`config.mk`:
```
export PLATFORM = asap7
export DESIGN_NAME = dac_frame_pacer_flat
export DESIGN_NICKNAME = d
export VERILOG_FILES = /design/src/rtl/dac_pkg.sv /design/src/rtl/dac_frame_pacer_if.sv /design/src/rtl/sample_fifo.sv /design/src/rtl/dac_frame_pacer.sv /design/src/flat_wrapper.sv
export SDC_FILE = /design/constraint.sdc
export NUM_CORES = 1
export LEC_CHECK = 0
export BUFFER_PORTS_ARGS = -buffer_cell BUFx2_ASAP7_75t_R
export CAP_MARGIN = 5
export CORE_UTILIZATION = 50
export CORNER = WC
export DETAILED_ROUTE_END_ITERATION = 10
export GPL_ROUTABILITY_DRIVEN = 0
export MAX_ROUTING_LAYER = M5
export PLACE_DENSITY = 0.69
export SYNTH_ARGS = -nofsm -noshare
export SYNTH_HDL_FRONTEND = slang
export SYNTH_SLANG_ARGS = --single-unit
export TNS_END_PERCENT = 30
```
`constraint.sdc`:
```
# times in ps, capacitances in fF
create_clock -name clock -period 600 [get_ports clock]
set_clock_uncertainty 20 [all_clocks]
set_input_delay 0 -clock clock [delete_from_list [all_inputs] [get_ports clock]]
set_output_delay 0 -clock clock [all_outputs]
set_load 2 [all_outputs]
```
`src/rtl/dac_pkg.sv`:
```
// Shared constants and types for the DAC frame pacer: MAX5134 commands,
// frame geometry and the serializer state encoding.
package dac_pkg;

  localparam int unsigned SAMPLE_W = 16;
  localparam int unsigned FRAME_W  = 24;

  localparam logic [SAMPLE_W-1:0] MIDSCALE = 16'h8000;

  localparam logic [7:0] CMD_WRITE_A = 8'b0011_0001;
  localparam logic [7:0] CMD_WRITE_B = 8'b0011_0010;
  localparam logic [7:0] CMD_UPDATE  = 8'b0000_0001;

  typedef enum logic [1:0] {
    IDLE,
    SETUP,
    SHIFT,
    HOLD
  } pacer_state_t;

endpackage

```
`src/rtl/dac_frame_pacer_if.sv`:
```
// Sample handshake between the harmonic generator (master) and the pacer (slave).
interface dac_frame_pacer_if;

  logic [dac_pkg::SAMPLE_W-1:0] sample_in;
  logic                         sample_valid;
  logic                         sample_ready;
  logic                         sample_tick;

  modport master (
    output sample_in,
    output sample_valid,
    input  sample_ready,
    input  sample_tick
  );

  modport slave (
    input  sample_in,
    input  sample_valid,
    output sample_ready,
    output sample_tick
  );

endinterface

```
`src/rtl/sample_fifo.sv`:
```
// Small synchronous FIFO with registered ready and occupancy; head word is
// presented combinationally on pop_data.
module sample_fifo #(
  parameter int unsigned WIDTH = 16,
  parameter int unsigned AW    = 2
) (
  input  logic             clock,
  input  logic             reset,
  input  logic [WIDTH-1:0] push_data,
  input  logic             push_valid,
  output logic             push_ready,
  input  logic             pop,
  output logic [WIDTH-1:0] pop_data,
  output logic [AW:0]      level
);

  localparam int unsigned DEPTH = 2 ** AW;

  logic [WIDTH-1:0] mem [DEPTH];
  logic [AW-1:0]    wr_ptr;
  logic [AW-1:0]    rd_ptr;
  logic             do_push;
  logic             do_pop;
  logic [AW:0]      level_next;

  // Ready is registered, so a full FIFO refuses a push even when a pop
  // frees a slot on the same edge.
  always_comb begin
    do_push    = push_valid && push_ready;
    do_pop     = pop && (level != '0);
    level_next = level;
    if (do_push && !do_pop) begin
      level_next = level + 1'b1;
    end else if (!do_push && do_pop) begin
      level_next = level - 1'b1;
    end
  end

  assign pop_data = mem[rd_ptr];

  always_ff @(posedge clock) begin
    if (do_push) begin
      mem[wr_ptr] <= push_data;
    end
  end

  always_ff @(posedge clock) begin
    if (reset) begin
      wr_ptr     <= '0;
      rd_ptr     <= '0;
      level      <= '0;
      push_ready <= 1'b0;
    end else begin
      if (do_push) begin
        wr_ptr <= wr_ptr + 1'b1;
      end
      if (do_pop) begin
        rd_ptr <= rd_ptr + 1'b1;
      end
      level      <= level_next;
      push_ready <= (level_next != (AW + 1)'(DEPTH));
    end
  end

endmodule

```
`src/rtl/dac_frame_pacer.sv`:
```
// Releases one buffered sample every SAMPLE_INTERVAL clocks and serialises it
// as a 24-bit MAX5134 SPI write; repeats the last sample on underrun.
module dac_frame_pacer
  import dac_pkg::*;
#(
  parameter int unsigned SAMPLE_INTERVAL = 1500,
  parameter int unsigned CLK_DIV         = 2,
  parameter int unsigned FIFO_AW         = 2,
  parameter logic [7:0]  COMMAND         = CMD_WRITE_A,
  parameter int unsigned CS_SETUP        = 2,
  parameter int unsigned CS_HOLD         = 2
) (
  input  logic                 clock,
  input  logic                 reset,
  dac_frame_pacer_if.slave     sample_bus,
  output logic [FIFO_AW:0]     fifo_level,
  output logic                 underrun,
  output logic                 spi_cs_out,
  output logic                 spi_clock_out,
  output logic                 spi_data_out
);

  localparam int unsigned FRAME_LEN = CS_SETUP + 2 * FRAME_W * CLK_DIV + CS_HOLD;
  localparam int unsigned TIMER_W   = $clog2(SAMPLE_INTERVAL);
  localparam int unsigned CNT_MAX   = (CLK_DIV > CS_SETUP)
                                      ? ((CLK_DIV > CS_HOLD) ? CLK_DIV : CS_HOLD)
                                      : ((CS_SETUP > CS_HOLD) ? CS_SETUP : CS_HOLD);
  localparam int unsigned CNT_W     = $clog2(CNT_MAX) + 1;

  if (FRAME_LEN + 1 >= SAMPLE_INTERVAL) begin : g_interval_check
    $error("dac_frame_pacer: SAMPLE_INTERVAL too short for one SPI frame");
  end

  pacer_state_t          state;
  logic [TIMER_W-1:0]    timer;
  logic                  tick;
  logic                  have_sample;
  logic [SAMPLE_W-1:0]   fifo_head;
  logic [SAMPLE_W-1:0]   last_sample;
  logic [SAMPLE_W-1:0]   frame_sample;
  logic [FRAME_W-1:0]    shift_reg;
  logic [CNT_W-1:0]      cnt;
  logic [4:0]            bit_cnt;
  logic                  tick_q;
  logic                  ready;

  assign tick         = (timer == TIMER_W'(SAMPLE_INTERVAL - 1));
  assign have_sample  = (fifo_level != '0);
  assign frame_sample = have_sample ? fifo_head : last_sample;

  assign sample_bus.sample_ready = ready;
  assign sample_bus.sample_tick  = tick_q;

  sample_fifo #(
    .WIDTH (SAMPLE_W),
    .AW    (FIFO_AW)
  ) u_fifo (
    .clock      (clock),
    .reset      (reset),
    .push_data  (sample_bus.sample_in),
    .push_valid (sample_bus.sample_valid),
    .push_ready (ready),
    .pop        (tick),
    .pop_data   (fifo_head),
    .level      (fifo_level)
  );

  always_ff @(posedge clock) begin
    if (reset || tick) begin
      timer <= '0;
    end else begin
      timer <= timer + 1'b1;
    end
  end

  always_ff @(posedge clock) begin
    if (reset) begin
      state         <= IDLE;
      spi_cs_out    <= 1'b1;
      spi_clock_out <= 1'b1;
      spi_data_out  <= 1'b0;
      shift_reg     <= '0;
      last_sample   <= MIDSCALE;
      underrun      <= 1'b0;
      tick_q        <= 1'b0;
      cnt           <= '0;
      bit_cnt       <= '0;
    end else begin
      tick_q <= 1'b0;
      case (state)
        IDLE: begin
          if (tick) begin
            if (have_sample) begin
              last_sample <= fifo_head;
              tick_q      <= 1'b1;
            end else begin
              underrun <= 1'b1;
            end
            shift_reg    <= {COMMAND, frame_sample};
            spi_data_out <= COMMAND[7];
            spi_cs_out   <= 1'b0;
            cnt          <= '0;
            state        <= SETUP;
          end
        end
        SETUP: begin
          if (cnt == CNT_W'(CS_SETUP - 1)) begin
            cnt           <= '0;
            bit_cnt       <= '0;
            spi_clock_out <= 1'b0;
            state         <= SHIFT;
          end else begin
            cnt <= cnt + 1'b1;
          end
        end
        SHIFT: begin
          // MOSI advances only on the rising edge; the final high half-period
          // completes before HOLD so the frame spans 48 half-periods.
          if (cnt == CNT_W'(CLK_DIV - 1)) begin
            cnt <= '0;
            if (!spi_clock_out) begin
              spi_clock_out <= 1'b1;
              spi_data_out  <= shift_reg[FRAME_W-2];
              shift_reg     <= {shift_reg[FRAME_W-2:0], 1'b0};
            end else if (bit_cnt == 5'(FRAME_W - 1)) begin
              state <= HOLD;
            end else begin
              spi_clock_out <= 1'b0;
              bit_cnt       <= bit_cnt + 1'b1;
            end
          end else begin
            cnt <= cnt + 1'b1;
          end
        end
        HOLD: begin
          if (cnt == CNT_W'(CS_HOLD - 1)) begin
            cnt          <= '0;
            spi_cs_out   <= 1'b1;
            spi_data_out <= 1'b0;
            state        <= IDLE;
          end else begin
            cnt <= cnt + 1'b1;
          end
        end
        default: state <= IDLE;
      endcase
    end
  end

endmodule

```
`src/flat_wrapper.sv`:
```
// flat-port wrapper written by rule: the top's interface ports become plain ports
module dac_frame_pacer_flat import dac_pkg::*;
#(
  parameter int unsigned SAMPLE_INTERVAL = 1500,
  parameter int unsigned CLK_DIV         = 2,
  parameter int unsigned FIFO_AW         = 2,
  parameter logic [7:0]  COMMAND         = CMD_WRITE_A,
  parameter int unsigned CS_SETUP        = 2,
  parameter int unsigned CS_HOLD         = 2
)
  (clock, reset, fifo_level, underrun, spi_cs_out, spi_clock_out, spi_data_out, sample_bus_sample_in, sample_bus_sample_valid, sample_bus_sample_ready, sample_bus_sample_tick);
  dac_frame_pacer_if sample_bus_i ();
  input  logic clock;
  input  logic reset;
  output logic [FIFO_AW:0] fifo_level;
  output logic underrun;
  output logic spi_cs_out;
  output logic spi_clock_out;
  output logic spi_data_out;
  input wire logic [$bits(sample_bus_i.sample_in)-1:0] sample_bus_sample_in;
  input wire logic [$bits(sample_bus_i.sample_valid)-1:0] sample_bus_sample_valid;
  output wire logic [$bits(sample_bus_i.sample_ready)-1:0] sample_bus_sample_ready;
  output wire logic [$bits(sample_bus_i.sample_tick)-1:0] sample_bus_sample_tick;
  assign sample_bus_i.sample_in = sample_bus_sample_in;
  assign sample_bus_i.sample_valid = sample_bus_sample_valid;
  assign sample_bus_sample_ready = sample_bus_i.sample_ready;
  assign sample_bus_sample_tick = sample_bus_i.sample_tick;
  dac_frame_pacer #(.SAMPLE_INTERVAL(SAMPLE_INTERVAL), .CLK_DIV(CLK_DIV), .FIFO_AW(FIFO_AW), .COMMAND(COMMAND), .CS_SETUP(CS_SETUP), .CS_HOLD(CS_HOLD)) u_core (.clock(clock), .reset(reset), .sample_bus(sample_bus_i), .fifo_level(fifo_level), .underrun(underrun), .spi_cs_out(spi_cs_out), .spi_clock_out(spi_clock_out), .spi_data_out(spi_data_out));
endmodule
```
---- Word-level counts from Yosys, hierarchy flattened ----
Memory sizes are Yosys's and may differ from the RTL's. A register that Yosys moved wholly into a read port is not among the register bits.
Cells that the tools add are included.
operators by class
  add/subtract/negate cells ............... 7
  equal/unequal tests ..................... 15
  multiplexer cells ....................... 38
  bitwise gates (word level) .............. 3
  reduce and logical (&&, ||, !) cells .... 23
operators with widths
  kind                                                                      number
  23-bit 2-to-1 mux                                                         3
  23-bit case mux with 2 select lines                                       1
  2-bit 2-to-1 mux                                                          10
  5-bit 2-to-1 mux                                                          4
  16-bit 2-to-1 mux                                                         1
  2-bit by 1-bit inequality test with 1-bit output (second input constant)  6
  11-bit by 1-bit adder with 11-bit output (second input constant)          1
  11-bit equality test (second input constant)                              1
  1-bit 2-to-1 mux                                                          11
  5-bit case mux with 2 select lines                                        1
  5-bit AND reduction                                                       2
  3-bit AND reduction                                                       3
  2-bit case mux with 4 select lines                                        1
  2-bit by 1-bit adder with 2-bit output (second input constant)            3
  3-bit 2-to-1 mux                                                          2
  6-bit AND reduction                                                       1
  2-bit nonzero test                                                        3
  3-bit nonzero test                                                        2
  3-bit OR reduction                                                        2
  5-bit by 1-bit adder with 5-bit output (second input constant)            1
  5-bit equality test (second input constant)                               1
  2-bit by 1-bit equality test with 1-bit output (second input constant)    2
  2-bit equality test (second input constant)                               2
  1-bit logical AND                                                         4
  other kinds (13)                                                          18
storage, ports and cells
  register bits after elaboration ......... 72
  memory bits (writable) .................. 64
  input port bits ......................... 19
  output and inout port bits .............. 9
  word-level logic and storage cells ...... 102
  memories kept ........................... 1
memories
  memory             depth  bits a word  rd ports  clocked after memory_dff  wr ports  line               RTL
  u_core.u_fifo.mem  4      16           1         1                         1         sample_fifo.sv:19  logic [WIDTH-1:0] mem [DEPTH];

---- Depth between registers and ports, before layout ----
Gate-level depths: netlist (run 1).
  word-level depth ........................ 6
  mapped depth ............................ 8
  gate-level depth less buffers ........... 5

---- Hierarchy ----
From an unflattened synthesis (run 1), not the netlist that was laid out.
unflattened totals
  cell total of the unflattened synthesis .. 768
  area total of the unflattened synthesis .. 98.430 um^2
modules (own cells, without submodules)
  module           times used  cells each  area an instance (um^2)  sequential area each (um^2)
  sample_fifo      1           388         49.791                   21.578
  dac_frame_pacer  1           380         48.639                   18.662

---- Worst setup path after synthesis (run 1) ----
OpenSTA, ideal clock, no wires.
  kind .................................... register to register
  from .................................... reg u_core.timer[0]
  to ...................................... reg u_core.u_fifo.level[2]
  library setup time ...................... 7.9 ps
  arrival time ............................ 432.9 ps
  required time ........................... 572.1 ps
  path slack .............................. 139.2 ps
  cell stages (with the launch flop) ...... 7
  path buffers ............................ 1
  period minus slack after synthesis ...... 460.8 ps
  path through ............................ DFFHQNx1 > OR4x1 > OR5x1 > OR4x1 > OA21x2 > OA211x2 > BUFx6f
on the way
  word-level cells in the longest chain between the ends .. 5
  elaborated cells between the ends (all ways) .. 7
  classes of those cells .................. eq/ne: 1; mux: 2; reduce/logical: 4
ends and longest elaborated chain
  element                                                line                                  RTL
  start, declared                                        dac_frame_pacer.sv:35                 logic [TIMER_W-1:0] timer;
  start signal, assigned                                 dac_frame_pacer.sv:72                 timer <= timer + 1'b1;
  11-bit equality test *                                 dac_frame_pacer.sv:47                 assign tick = (timer == TIMER_W'(SAMPLE_INTERVAL - 1));
  1-bit logical AND *                                    sample_fifo.sv:30                     do_pop = pop && (level != '0);
  1-bit logical AND or 1-bit zero test (tied branches)   sample_fifo.sv:34, sample_fifo.sv:32
  3-bit 2-to-1 mux or 1-bit logical AND (tied branches)  sample_fifo.sv:34, sample_fifo.sv:32
  3-bit 2-to-1 mux *                                     sample_fifo.sv:32                     if (do_push && !do_pop) begin
  end signal, assigned                                   sample_fifo.sv:60                     level <= level_next;
  end, declared                                          sample_fifo.sv:14                     output logic [AW:0] level
Mark *: on every way between the ends. The rest lies on a longest branch, timed or not.
A chain may end at the register's enable or synchronous reset.

---- Worst setup path after layout (run 1) ----
  from .................................... reg u_core.state[0]
  to ...................................... reg u_core.shift_reg[6]
on the way
  word-level cells in the longest chain between the ends .. 3
  elaborated cells between the ends (all ways) .. 8
  classes of those cells .................. eq/ne: 4; mux: 1; reduce/logical: 3
ends and longest elaborated chain
  element                                                  line                    RTL
  start, declared                                          dac_frame_pacer.sv:34   pacer_state_t state;
  start signal, assigned                                   dac_frame_pacer.sv:78   state <= IDLE;
  start signal, assigned                                   dac_frame_pacer.sv:103  state <= SETUP;
  start signal, assigned                                   dac_frame_pacer.sv:111  state <= SHIFT;
  2-bit equality test or 2-bit zero test (tied branches)   dac_frame_pacer.sv:90   case (state)
  2-bit inequality test (no line) (tied with other cells)  --
  4-bit AND reduction (no line)                            --
  end signal, assigned                                     dac_frame_pacer.sv:99   shift_reg <= {COMMAND, frame_sample};
  end signal, assigned                                     dac_frame_pacer.sv:124  shift_reg <= {shift_reg[FRAME_W-2:0], 1'b0};
  end, declared                                            dac_frame_pacer.sv:41   logic [FRAME_W-1:0] shift_reg;
Several ways; a longest one is shown, not always the timed one.

==> flow_summary.ini, run 1 <==
[cells_and_area]
antennaDiodeCount = 0
final_common_cell = BUFx2
final_area_um2 = 109.8
layout.nets = 863
largest_register_ffs = 64
final_cell_mix = 140 x BUFx2, 137 x DFFHQNx1, 80 x NAND2x1
syn_to_final_growth_pct = 16.49
fillers = 880
drive_above_1_share = 0.3458
final_util = 0.5952
multi_input_area_um2 = 45.33
ff_latch_area_um2 = 40.27

[sta]
hold_viol_final = 0
rsz0062_at_grt = false
setup-tns-final_ps = 0
post-route-min-period_ps = 496.2
fin_crit_sh = 0.8270
worstMarginPinSlew_ps = 226.2
finalSetupViolCount = 0
slew_viol_final = 0
fmax_mhz = 2015
slew_headroom = 0.2932

[job]
maxCapViolCount = 0

[synthesis]
ys_ff_latch = 138
yosys_warnings = 1
syn-num-nets = 765
ys_seq_area_frac = 0.4270
yosysTopAreaCell = DFFHQNx1
avgSynthCellArea_um2 = 0.1263
synth_top_area_frac = 0.4270
syn-cell-area_um2 = 94.23
netlist_top_cells_area = DFFHQNx1 43%, NAND2x1 7.4%, AO21x1 7.0%
synthDistinctLibCells = 36
synth_cells = 746

[route]
wl_m3_um = 838
drc = 0
top_layer_used = M5
avgRoutedWirePerCell_um = 1.738
ant_nets = 0
firstDrtPassIters = 3
viasPerCell = 6.839
routed_wl_mm = 1.662
wl_m2_um = 689
drt_first_iter_violations = 134
vias = 6538
dr_wl_m4_um = 99

[clock_tree]
cts_made_buffers = 17
h-tree-depth = 4
postCtsSetupBuffers = 0
cts_buffer_depth = 2
root_buffer = BUFx4
clk_latency_ps = 123
cts_tree = built
cts.repair.resized = 0
clk_pin_slew_ps = 23
clkSinkCount = 138

[setup_path]
cpMaxStageDelayCell = DFFHQNx1
critPathCaptureType = flop
max_stage_delay_ps = 120
cp_cell_sequence = INVx1 > OA211x2 > AO32x1 > BUFx2 > OR3x1 > OAI21x1
crit_fanout = 19
cp.arrival_ps = 569
crit_path_start_kind = flop
path_class = reg2reg
cp.required_ps = 673

[power]
p_leak_nw = 1389
totalPowerFinal_mw = 0.6531
powerDensity_mw_per_mm2 = 5950
irDropWorstVdd_mv = 2.287

[die]
start_util = 0.5109
ios = 28
die_h_um = 15.73
rows = 50
die_w_um = 15.73
fp.dieArea_um2 = 247.4
core_area_um2 = 184.4

[placement]
post_dp_cell_area_um2 = 95.03
hpwl_mm = 1.040
io_buffer_count = 27

[grt]
track_usage = 0.1107
grt_pass1_vias = 6256
grt_start_max_net_pins = 36
grt_pass1_wl_mm = 2.781
gr-total-overflow = 0

[outcome]
status = complete, no violations

[hold_path]
hp-class = in2reg
-- Yosys cell counts --
master    number
OR3x1         25
OA21x2        26
XOR2x2         2
BUFx5          2
NAND2x1       80
AO21x1        75
AO32x1        19
OA211x2       51
AO33x2         2
BUFx8          1
DFFHQNx1     138
OR5x1          5
OR2x4          1
OAI21x1       18
OAI22x1        4
BUFx6f         1
OR4x2          2
XNOR2x2        3
OR4x1          7
INVx1         78
OR2x2          3
NOR2x1        74
OA31x2         2
AND2x6         1
AND2x2        21
AND3x1        26
OR5x2          1
OA22x2         1
BUFx3          5
AND4x1         3
AND5x1         3
AO221x1        3
AOI21x1        3
INVx2          3
NAND3x1        1
BUFx2         56
-- stage by stage --
step,instances,worst slack (ps),hold slack [ps]
finish,956,103.8,6.749
global route,956,93.64,1.941
CTS,955,109.8,0.2609
detailed placement,820,117.8,25.31
global placement,820,131.3,24.41
floorplan,746,139.2,-7.272
-- repair_timing --
action / in CTS / in global routing
endpoints found under the hold margin: 94 / 1
hold buffers: 104 / 1
setup endpoints to repair: 0 / 0
-- layout make-up --
class                           count  share of cell area
Clock buffer                       29             0.06296
Clock inverter                      2            0.001594
Inverter                           81             0.03281
Multi-Input combinational cell    462              0.4129
Sequential cell                   138              0.3668
Tap cell                          100             0.02656
Timing Repair Buffer              144             0.09629
-- path summary, 6_finish.rpt --
| check | slack [ps] | start | cells past startpoint | endpoint |
|---|---|---|---|---|
| worst max-delay path | 104 | u_core.state[0]$_SDFFE_PP0P_ | 6 | u_core.shift_reg[6]$_SDFFE_PP0P_ |
| worst min-delay path | 7 | sample_bus_sample_valid | 7 | u_core.u_fifo.level[1]$_SDFF_PP0_ |
| worst max register to register | 104 | u_core.state[0]$_SDFFE_PP0P_ | 6 | u_core.shift_reg[6]$_SDFFE_PP0P_ |
| worst min register to register | 73 | u_core.shift_reg[9]$_SDFFE_PP0P_ | 2 | u_core.shift_reg[9]$_SDFFE_PP0P_ |
-- cell families after synthesis --
logic type      count (synthesis)  synth area share
compound gates                204            0.2305
simple gates                  253            0.2420
buf+inv                       146           0.09191
xor+xnor                        5          0.008510
flops                         138            0.4270
-- per-layer routing --
layer,GRT usage,vias up
M1,-,2713
M2,0.1887,3530
M3,0.1793,258
M4,0.02076,37
M5,0.02356,0
M6,-,0
M7,-,-
-- where the power goes --
group / total, mW / internal [mW] / leakage (nW) / switching [mW]
clock: 0.278 / 0.194 / 149 / 0.0844
combinational: 0.0969 / 0.0580 / 846 / 0.0381
sequential: 0.278 / 0.258 / 394 / 0.0197
-- worst max-delay path, delay by kind of cell (launching register included) --
| family | cells | cell delay [ps] |
|---|---|---|
| simple gates | 1 | 61 |
| flops | 1 | 120 |
| compound gates | 3 | 138 |
| buf+inv | 2 | 122 |
No activity file was read; power rests on OpenSTA's default activity.
==> run 2: changes to the inputs <==
==> constraint.sdc (replaced) <==
# times in ps, capacitances in fF
create_clock -name clock -period 510 [get_ports clock]
set_clock_uncertainty 20 [all_clocks]
set_input_delay 0 -clock clock [delete_from_list [all_inputs] [get_ports clock]]
set_output_delay 0 -clock clock [all_outputs]
set_load 2 [all_outputs]
==> run 2 against run 1 <==
Via count rose by 0.20%. Die area did not move. Largest power group unchanged. First-iteration DRC count rose by 17%.
==> flow_summary.ini, run 2 (synthesis gave the netlist of run 1 again) <==
[outcome]
status = complete, no violations

[clock_tree]
cts_made_buffers = 17
root_buffer = BUFx4
clk_pin_slew_ps = 24
cts_tree = built
clk_latency_ps = 128
h-tree-depth = 4
cts_buffer_depth = 2
clkSinkCount = 138

[setup_path]
cp.required_ps = 584
crit_fanout = 15
cpMaxStageDelayCell = DFFHQNx1
cp_cell_sequence = NOR2x1 > AND5x1 > AO32x1 > NAND2x1 > BUFx2 > OAI21x1
cp.arrival_ps = 556
path_delay_family = simple AND/OR/NAND/NOR gates
path_class = reg2reg
crit_path_start_kind = flop
path_buf_inv = 1
max_stage_delay_ps = 109
critPathCaptureType = flop

[route]
firstDrtPassIters = 6
viasPerCell = 6.796
vias = 6551
drc = 0
wl_m3_um = 842
drt_first_iter_violations = 157
dr_wl_m4_um = 112
ant_nets = 0
avgRoutedWirePerCell_um = 1.738
wl_m2_um = 691
routed_wl_mm = 1.675

[cells_and_area]
fillers = 894
syn_to_final_growth_pct = 15.61
layout.nets = 870
drive_above_1_share = 0.3519
final_area_um2 = 108.9
multi_input_area_um2 = 45.33
final_util = 0.5907
final_cell_mix = 146 x BUFx2, 137 x DFFHQNx1, 80 x NAND2x1
antennaDiodeCount = 0
final_common_cell = BUFx2
largest_register_ffs = 64
ff_latch_area_um2 = 40.27

[sta]
fin_hold_ws_ps = 6.460
post-route-min-period_ps = 482.2
worstMarginPinSlew_ps = 170.0
fin_crit_sh = 0.9455
fmax_mhz = 2074
rsz0062_at_grt = false
finalSetupViolCount = 0
slew_headroom = 0.4687
slew_viol_final = 0
setup-tns-final_ps = 0
hold_viol_final = 0

[placement]
io_buffer_count = 27
post_dp_cell_area_um2 = 95.75
hpwl_mm = 1.044

[grt]
grt_start_max_net_pins = 34
gr-total-overflow = 0
track_usage = 0.1100
grt_pass1_vias = 6224
grt_pass1_wl_mm = 2.758

[power]
p_int_mw = 0.5342
p_comb_frac = 0.160
switchingPower_mw = 0.1743
switching_share = 0.2455
irDropWorstVdd_mv = 2.478
p_leak_nw = 1370
totalPowerFinal_mw = 0.7099
power_frac_seq = 0.460
powerDensity_mw_per_mm2 = 6516
clock_power_share = 0.380

[die]
die_w_um = 15.73
rows = 50
core_area_um2 = 184.4
fp.dieArea_um2 = 247.4
die_h_um = 15.73
start_util = 0.5109
ios = 28

[hold_path]
hp-class = in2reg

[job]
maxCapViolCount = 0
-- run 2: power groups by stage --
stage / sequential (mW) / clock (mW) / combinational, mW
after detailed placement: 0.335 / 0 / 0.0950
final: 0.327 / 0.270 / 0.113
after global routing: 0.328 / 0.280 / 0.119
after floorplan: 0.332 / 0 / 0.0856
after global placement: 0.334 / 0 / 0.0936
after CTS: 0.327 / 0.272 / 0.112
-- run 2: metrics by stage --
stage / instances / worst slack [ps]
6_report: 964 / 27.79
5_1_grt: 964 / 16.53
4_1_cts: 964 / 37.17
3_5_place_dp: 829 / 42.83
3_3_place_gp: 829 / 49.59
2_1_floorplan: 746 / 49.21
-- run 2: final timing paths --
kind / start / end / slack [ps] / cells after the start
setup / recovery: u_core.timer[0]$_SDFF_PP0_ / u_core.shift_reg[2]$_SDFFE_PP0P_ / 28 / 6
hold / removal: sample_bus_sample_valid / u_core.u_fifo.level[1]$_SDFF_PP0_ / 6 / 7
setup reg to reg: u_core.timer[0]$_SDFF_PP0_ / u_core.shift_reg[2]$_SDFFE_PP0P_ / 28 / 6
hold reg to reg: u_core.shift_reg[10]$_SDFFE_PP0P_ / u_core.shift_reg[10]$_SDFFE_PP0P_ / 72 / 2
-- run 2: metal layers --
metal / track usage / up-vias / part of all wire
M7: - / - / 0
M1: - / 2728 / -
M3: 0.1775 / 266 / 0.50
M4: 0.02523 / 35 / 0.067
M6: - / 0 / 0
M2: 0.1868 / 3522 / 0.41
M5: 0.02025 / 0 / 0.017
-- run 2: layout make-up --
| type | count | share of cell area |
|---|---|---|
| Clock buffer | 23 | 0.04403 |
| Clock inverter | 9 | 0.008164 |
| Inverter | 81 | 0.03306 |
| Multi-Input combinational cell | 462 | 0.4161 |
| Sequential cell | 138 | 0.3696 |
| Tap cell | 100 | 0.02677 |
| Timing Repair Buffer | 151 | 0.1022 |
-- run 2: worst reg2reg max path, stage delays in order, from the launching register on --
cell and delay, ps:
DFFHQNx1 109, NOR2x1 36, AND5x1 90, AO32x1 63
NAND2x1 17, BUFx2 75, OAI21x1 39
-- run 2: repair_timing --
| action | in CTS | in global routing |
|---|---|---|
| gates resized for setup | 0 | 0 |
| setup buffers | 0 | 0 |
| hold endpoints to repair | 124 | 0 |
| hold buffers | 103 | 0 |
==> run 3: changes to the inputs <==
--- a/config.mk
+++ b/config.mk
@@ -13,6 +13,7 @@
 export GPL_ROUTABILITY_DRIVEN = 0
 export MAX_ROUTING_LAYER = M5
 export PLACE_DENSITY = 0.69
+export REMOVE_ABC_BUFFERS = 1
 export SYNTH_ARGS = -nofsm -noshare
 export SYNTH_HDL_FRONTEND = slang
 export SYNTH_SLANG_ARGS = --single-unit
==> run 3 against run 2 <==
Final cell count shrank 0.21%. Global-route usage is essentially flat. Count of clock-buffer cells in the layout shrank 2. Worst setup slack gained 5.8 ps. Routed wire length shrank 1.5%. First-iteration DRC count grew 31%. Combinational power is essentially flat. Sequential share of layout area is essentially flat. Clock power shrank 4%. Critical path depth is the same. Maximum frequency grew 1.2%. Core utilization grew 0.063 points. Critical path type unchanged. Largest power group unchanged.
==> flow_summary.ini, run 3 (synthesis gave the netlist of run 1 again) <==
[setup_path]
cpMaxStageDelayCell = DFFHQNx1
crit_fanout = 17
critPathCaptureType = flop
cp.required_ps = 583
path_buf_inv = 2
r2r_start = u_core.state[1]$_SDFFE_PP0P_
crit_start = u_core.state[1]$_SDFFE_PP0P_
cp.arrival_ps = 549
cp_cell_sequence = INVx1 > BUFx2 > NAND2x1 > AND2x2 > AO21x1 > OAI21x1
path_delay_family = simple AND/OR/NAND/NOR gates
path_class = reg2reg
crit_path_start_kind = flop
max_stage_delay_ps = 102

[grt]
grt_pass1_wl_mm = 2.776
grt_start_max_net_pins = 34
gr-total-overflow = 0
grt_pass1_vias = 6289
track_usage = 0.1100

[die]
core_area_um2 = 184.4
ios = 28
die_h_um = 15.73
start_util = 0.5109
fp.dieArea_um2 = 247.4
rows = 50
die_w_um = 15.73

[sta]
setup-tns-final_ps = 0
slew_headroom = 0.4357
fmax_mhz = 2099
slew_viol_final = 0
worstMarginPinSlew_ps = 180.6
post-route-min-period_ps = 476.4
rsz0062_at_grt = false
finalSetupViolCount = 0
fin_hold_ws_ps = 8.731
hold_viol_final = 0
setup_slack_ps = 33.59
fin_crit_sh = 0.9341

[route]
avgRoutedWirePerCell_um = 1.715
routed_wl_mm = 1.650
viasPerCell = 6.743
drt_first_iter_violations = 206
ant_nets = 0
drc = 0
firstDrtPassIters = 4
vias = 6487

[cells_and_area]
final_common_cell = BUFx2
syn_to_final_growth_pct = 15.73
drive_above_1_share = 0.3503
final_util = 0.5913
final-instance-count-excl-fill = 962
final_cell_mix = 141 x BUFx2, 137 x DFFHQNx1, 80 x NAND2x1
largest_register_ffs = 64
antennaDiodeCount = 0
fillers = 944
layout.nets = 868

[clock_tree]
h-tree-depth = 4
clk_pin_slew_ps = 23
clk_latency_ps = 123
root_buffer = BUFx4
cts_made_buffers = 17
cts_tree = built
clkSinkCount = 138
cts_buffer_depth = 2

[placement]
dp.cells = 828
io_buffer_count = 27
place_ws_ps = 44.12
hpwl_mm = 1.040

[job]
maxCapViolCount = 0

[hold_path]
hp-class = in2reg
min-delay-start = sample_bus_sample_valid

[power]
p_leak_nw = 1363
powerDensity_mw_per_mm2 = 6391
irDropWorstVdd_mv = 2.116

[outcome]
status = complete, no violations
-- run 3: changes by cell type in the layout (fill, tap and decap cells not counted), sizes merged --
| cell | before | now |
|---|---|---|
| CKINVDC | 0 | 2 |
| BUF | 174 | 170 |
-- run 3: report_power, final --
group	total [mW]	internal [mW]	switching, mW
clock network	0.258	0.147	0.111
logic	0.112	0.0678	0.0434
registers	0.326	0.303	0.0229
-- run 3: through the flow --
stage	cell area [um2]	power [mW]
floorplan	89.16	0.4159
finish	109.1	0.6970
detailed placement	95.75	0.4293
global route	109.1	0.7170
CTS	109.0	0.6990
global placement	95.75	0.4269
-- run 3: area by class of cell --
class                   count  area [um2]  share of cell area
well taps                 100       2.916             0.02674
flip-flops and latches    138       40.27              0.3693
repair buffers            149       11.07              0.1015
clock inverters            11       1.633             0.01497
clock buffers              21       4.243             0.03890
multi-input cells         462       45.33              0.4156
inverters                  81       3.601             0.03302
-- run 3: worst reg2reg max path: stages (launching register included) --
cell	delay (ps)
DFFHQNx1	102
INVx1	37
BUFx2	64
NAND2x1	66
AND2x2	88
AO21x1	50
OAI21x1	20
-- run 3: path summary, 6_finish.rpt --
| check | to | slack [ps] | cells after the start |
|---|---|---|---|
| setup / recovery | u_core.shift_reg[6]$_SDFFE_PP0P_ | 34 | 6 |
| hold / removal | u_core.u_fifo.wr_ptr[1]$_SDFFE_PP0P_ | 9 | 6 |
| setup reg to reg | u_core.shift_reg[6]$_SDFFE_PP0P_ | 34 | 6 |
| hold reg to reg | u_core.shift_reg[10]$_SDFFE_PP0P_ | 72 | 2 |
-- run 3: what timing repair did --
action,4_1_cts,5_1_grt
resized for setup,0,0
setup buffers,0,0
endpoints found under the hold margin,117,1
hold buffers,101,1
-- run 3: metal layers --
layer	vias up	track usage	wire length, um
M6	0	-	0
M4	25	0.02619	110
M1	2724	-	-
M7	-	-	0
M3	271	0.1856	873
M2	3467	0.1806	643
M5	0	0.01510	22
